## src/rtl/float_mul_pipe_prod.sv

```systemverilog
// float_mul_pipe_prod
//   Second stage of the pipelined single-precision FP multiplier. Takes the
//   unpacked operands from the unpack/exponent stage and forms the exact
//   2*FRAC_W-bit fraction product through two registered stages (A, B).
//   Stage A forms two partial products by splitting the b fraction at SPLIT;
//   stage B recombines them. Side fields travel alongside the product.
//
// Ports
//   clk, rst            clock; synchronous active-high reset
//   flush               synchronous kill of all in-flight ops
//   in_valid/in_ready   upstream handshake
//   m_*                 unpacked operands and side fields from upstream
//   out_valid/out_ready downstream handshake to the normalize/round stage
//   n_*                 registered side fields and n_frac48 = a * b (exact)
module float_mul_pipe_prod #(
  parameter int EXP_W  = 10,
  parameter int FRAC_W = 24,
  parameter int SPLIT  = 12
) (
  input  logic                  clk,
  input  logic                  rst,
  input  logic                  flush,
  input  logic                  in_valid,
  output logic                  in_ready,
  input  logic                  m_sign,
  input  logic [EXP_W-1:0]      m_exp10,
  input  logic                  m_is_inf_nan,
  input  logic [22:0]           m_inf_nan_frac,
  input  logic [FRAC_W-1:0]     m_a_frac24,
  input  logic [FRAC_W-1:0]     m_b_frac24,
  input  logic [1:0]            m_rm,
  output logic                  out_valid,
  input  logic                  out_ready,
  output logic                  n_sign,
  output logic [EXP_W-1:0]      n_exp10,
  output logic                  n_is_inf_nan,
  output logic [22:0]           n_inf_nan_frac,
  output logic [1:0]            n_rm,
  output logic [2*FRAC_W-1:0]   n_frac48
);

  localparam int LO_W = FRAC_W + SPLIT;       // a * b[SPLIT-1:0]
  localparam int HI_W = 2*FRAC_W - SPLIT;     // a * b[FRAC_W-1:SPLIT]
  localparam int P_W  = 2*FRAC_W;

  // Stage A state
  logic              a_vld;
  logic              a_sign;
  logic [EXP_W-1:0]  a_exp10;
  logic              a_is_inf_nan;
  logic [22:0]       a_inf_nan_frac;
  logic [1:0]        a_rm;
  logic [LO_W-1:0]   a_p_lo;
  logic [HI_W-1:0]   a_p_hi;

  // Stage B valid (data regs are the n_* outputs)
  logic              b_vld;

  logic              b_adv;
  logic              a_adv;
  logic              accept;
  logic [LO_W-1:0]   p_lo;
  logic [HI_W-1:0]   p_hi;
  logic [P_W-1:0]    p_sum;

  // A stage may advance whenever the stage after it can take its contents,
  // so the pipe sustains one op per cycle and only stalls when both are full.
  always_comb begin
    b_adv    = ~b_vld | out_ready;
    a_adv    = ~a_vld | b_adv;
    in_ready = a_adv;
    accept   = in_valid & a_adv;
  end

  // Partial products, each operand widened to the result width so no
  // product bits are lost.
  always_comb begin
    p_lo  = LO_W'(m_a_frac24) * LO_W'(m_b_frac24[SPLIT-1:0]);
    p_hi  = HI_W'(m_a_frac24) * HI_W'(m_b_frac24[FRAC_W-1:SPLIT]);
    p_sum = (P_W'(a_p_hi) << SPLIT) + P_W'(a_p_lo);
  end

  // Stage A
  always_ff @(posedge clk) begin
    if (rst) begin
      a_vld          <= 1'b0;
      a_sign         <= 1'b0;
      a_exp10        <= '0;
      a_is_inf_nan   <= 1'b0;
      a_inf_nan_frac <= '0;
      a_rm           <= '0;
      a_p_lo         <= '0;
      a_p_hi         <= '0;
    end else begin
      if (flush)
        a_vld <= 1'b0;
      else if (a_adv)
        a_vld <= accept;
      // Data may load during a flush; the cleared valid bit hides it.
      if (accept) begin
        a_sign         <= m_sign;
        a_exp10        <= m_exp10;
        a_is_inf_nan   <= m_is_inf_nan;
        a_inf_nan_frac <= m_inf_nan_frac;
        a_rm           <= m_rm;
        a_p_lo         <= p_lo;
        a_p_hi         <= p_hi;
      end
    end
  end

  // Stage B / outputs
  always_ff @(posedge clk) begin
    if (rst) begin
      b_vld          <= 1'b0;
      n_sign         <= 1'b0;
      n_exp10        <= '0;
      n_is_inf_nan   <= 1'b0;
      n_inf_nan_frac <= '0;
      n_rm           <= '0;
      n_frac48       <= '0;
    end else begin
      if (flush)
        b_vld <= 1'b0;
      else if (b_adv)
        b_vld <= a_vld;
      if (b_adv) begin
        n_sign         <= a_sign;
        n_exp10        <= a_exp10;
        n_is_inf_nan   <= a_is_inf_nan;
        n_inf_nan_frac <= a_inf_nan_frac;
        n_rm           <= a_rm;
        n_frac48       <= p_sum;
      end
    end
  end

  assign out_valid = b_vld;

endmodule

```

## config.mk

```make
export PLATFORM = asap7
export DESIGN_NAME = float_mul_pipe_prod
export DESIGN_NICKNAME = d
export VERILOG_FILES = /design/src/rtl/float_mul_pipe_prod.sv
export SDC_FILE = /design/constraint.sdc
export NUM_CORES = 2
export LEC_CHECK = 0
export CAP_MARGIN = 20
export CORE_MARGIN = 1
export CORE_UTILIZATION = 56
export CORNER = BC
export CTS_CLUSTER_SIZE = 12
export DETAILED_ROUTE_END_ITERATION = 6
export DONT_BUFFER_PORTS = 1
export PLACE_DENSITY_LB_ADDON = 0.1
export SKIP_LAST_GASP = 1
export SYNTH_ARGS = -nofsm -noshare
export SYNTH_HDL_FRONTEND = slang
export SYNTH_SLANG_ARGS = --single-unit
```

## constraint.sdc

```tcl
# times in ps, capacitances in fF
create_clock -name clk -period 730 [get_ports clk]
set_input_delay 146 -clock clk [delete_from_list [all_inputs] [get_ports clk]]
set_output_delay 146 -clock clk [all_outputs]
set_load 0.5 [all_outputs]
```

==> impl_metrics.tcl <==
set metrics [dict create \
    crit_type "in -> reg" \
    yosys_warnings 1 \
    diodes 0 \
    hp-start "a_vld" \
    post-dp-hpwl_um 6130 \
    p_leak_nw 286 \
    setup_viol 0 \
    detailedPlace.worstSlack_ps 16.2 \
    wire_per_inst_um 2.23 \
    yosys.area.top_type "FAx1" \
    rsz0062_at_grt "no" \
    drv_slew 0 \
    critPathMaxFanout 24 \
    avgSynthCellArea_um2 0.112 \
    ctsResizeCount 0 \
    numClockSinks 196 \
    nFillCells 3719 \
    grtUsagem3_pct 24.1 \
    layout.nets 3779 \
    grt-ovfl-total 0 \
    ant_nets 0 \
    crit_path_end_kind "register" \
    holdBufCountCts 0 \
    viasPerCell 7.09 \
    max_freq_ghz 1.52 \
    min_to "out_valid" \
    min_period_over_period_pct 90.2 \
    dr.pass1.iters 6 \
    first_global_vias 23784 \
    layout_setup_ws_ps 71.5 \
    busiest_layer "M2" \
    critPathArrivalTime_ps 713 \
    synthFlopType "DFFHQNx1" \
    startpoint_type "input pin" \
    status "completed" \
    route.detailed.drc 0 \
    die_height_um 28.1 \
    fin_setup_tns_ps 0 \
    place.gp.congestion 0.593 \
    yosys-top-cells-area "FAx1 23%, DFFHQNx1 15%, AND2x2 13%, INVx1 9.4%, NAND2x1 6.8%" \
    maxCapViolCount 0 \
    clock_latency_ps 62 \
    synth_nets 3926 \
    tightest_slew_ps 225 \
    grt_pass1_wl_um 12600 \
    clock_skew_ps 6.79 \
    ff2ff_setup_slack_ps 323 \
    r2r_start "a_p_lo[12]" \
    layout_commonest_cell "INVx1" \
    clock_path_buffers 2 \
    min_path_type "reg -> reg" \
    final_cell_mix "821 x INVx1, 561 x AND2x2, 432 x FAx1" \
    synth_top_cell_area_share_pct 23.1 \
    relSlewSlack_pct 29.6 \
    cts-root-buf "BUFx8" \
    io_buffer_count 0 \
    htreeDepth 4 \
    grt_use_total_pct 12.1 \
    yosysUniqueCellTypes 47 \
    core_um2 676 \
    m4_usage_pct 2.78 \
    grt_use_m2_pct 30.7 \
    r2r-end "n_frac48[47]" \
    crit_start "m_a_frac24[6]" \
    first_iter_violations 749 \
    num_rows 96 \
    ir_drop_uv 7910 \
    ys_ff_latch 196 \
    ys_async_sr_fraction_pct 0 \
    ff2ff_path_depth 16 \
    synth_area_um2 382 \
    fp.dieW_um 28.1 \
    hold_viol 0 \
    total_power_mw 6.45 \
    whs_ps 33.4 \
    start_util_pct 56.6 \
    power.density_nw_per_um2 16700 \
    drt_wl_total_um 7820 \
    area_delta_synth_final_pct 0.972 \
    syn_inst 3404 \
    cp.required_ps 784 \
    min_period_ps 658 \
    io_pins 177 \
    drive_above_1_share_pct 37.5 \
    cts_setup_buffers 0 \
    cts_tree "done" \
    clk_pin_slew_ps 12 \
    dieArea_um2 791 \
    hold_depth 1 \
    vias 24886 \
    grt_max_degree 84 \
    yosysSeqAreaShare_pct 14.9 \
    cts_buffers 17 \
]
-- cell type report --
cell class | count | area [um2] | share of cell area [%]
clock buffer | 20 | 5.93 | 1.54
clock inverter | 12 | 2.42 | 0.627
inverter | 822 | 36.0 | 9.32
multi-input combinational | 2202 | 276 | 71.4
sequential | 196 | 57.2 | 14.8
tap | 241 | 7.03 | 1.82
timing repair buffer | 18 | 1.81 | 0.468
-- sequential cells by signal, indices dropped and copies added (netlist names), 2 cells and up --
name and count:
a_p_hi 36, a_rm 2, n_exp10 10, a_exp10 10, a_inf_nan_frac 23, a_p_lo 36, n_frac48 48, n_rm 2
n_inf_nan_frac 23
-- stage by stage --
| stage | cell area, um2 | util, % | cells |
|---|---|---|---|
| after floorplan | 382 | - | 3404 |
| after global placement | 377 | 55.8 | 3478 |
| after detailed placement | 378 | 55.9 | 3479 |
| after CTS | 386 | 57.1 | 3511 |
| after global routing | 386 | 57.1 | 3511 |
| final | 386 | 57.1 | 3511 |
-- cells by family after synthesis --
family,share of synthesized area [%]
buf+inv,12.9
fa+ha+maj,25.7
simple gates,24.9
flops,14.9
xor+xnor,10.1
compound gates,11.5
-- cells in the mapped netlist, drive strengths merged (45+ instances only) --
| cell | instances |
|---|---|
| AND2 | 563 |
| AND3 | 45 |
| AO21 | 69 |
| BUF | 184 |
| DFFHQN | 196 |
| FA | 432 |
| INV | 822 |
| MAJ | 77 |
| NAND2 | 299 |
| OA21 | 51 |
| OA211 | 162 |
| OR2 | 61 |
| XNOR2 | 141 |
| XOR2 | 99 |
-- critical path: stages --
cell     delay [ps]
AND2x2           25
FAx1             29
INVx1            14
FAx1             33
INVx1            15
FAx1             32
INVx1            15
FAx1             33
INVx1            15
FAx1             75
XOR2x2           43
NAND2x1           7
AO21x1           18
OR4x1            26
AO21x1           19
AO21x1           20
OA21x2           21
OA21x2           19
OA22x2           22
OA221x2          30
OR4x1            26
AND5x1           17
-- where the power goes --
part	internal [mW]	total, mW	leakage (nW)	switching [mW]
combinational	2.79	5.35	247	2.56
clock	0.247	0.432	7.06	0.185
sequential	0.574	0.669	31.6	0.0942
-- worst max-delay path by stage --
| stage | end | slack (ps) |
|---|---|---|
| after global routing | a_p_hi[34] | 52 |
| final | a_p_hi[34] | 72 |
| after floorplan | a_p_hi[34] | 0.08 |
| after detailed placement | a_p_hi[34] | 16 |
| after global placement | a_p_hi[34] | 23 |
| after CTS | a_p_hi[34] | 80 |
-- metal layers --
metal,vias up,wire [um]
M6,0,5
M3,1508,3780
M2,14343,3030
M4,122,868
M7,-,0
M1,8911,-
M5,2,142
No activity file was read; power rests on OpenSTA's default activity.
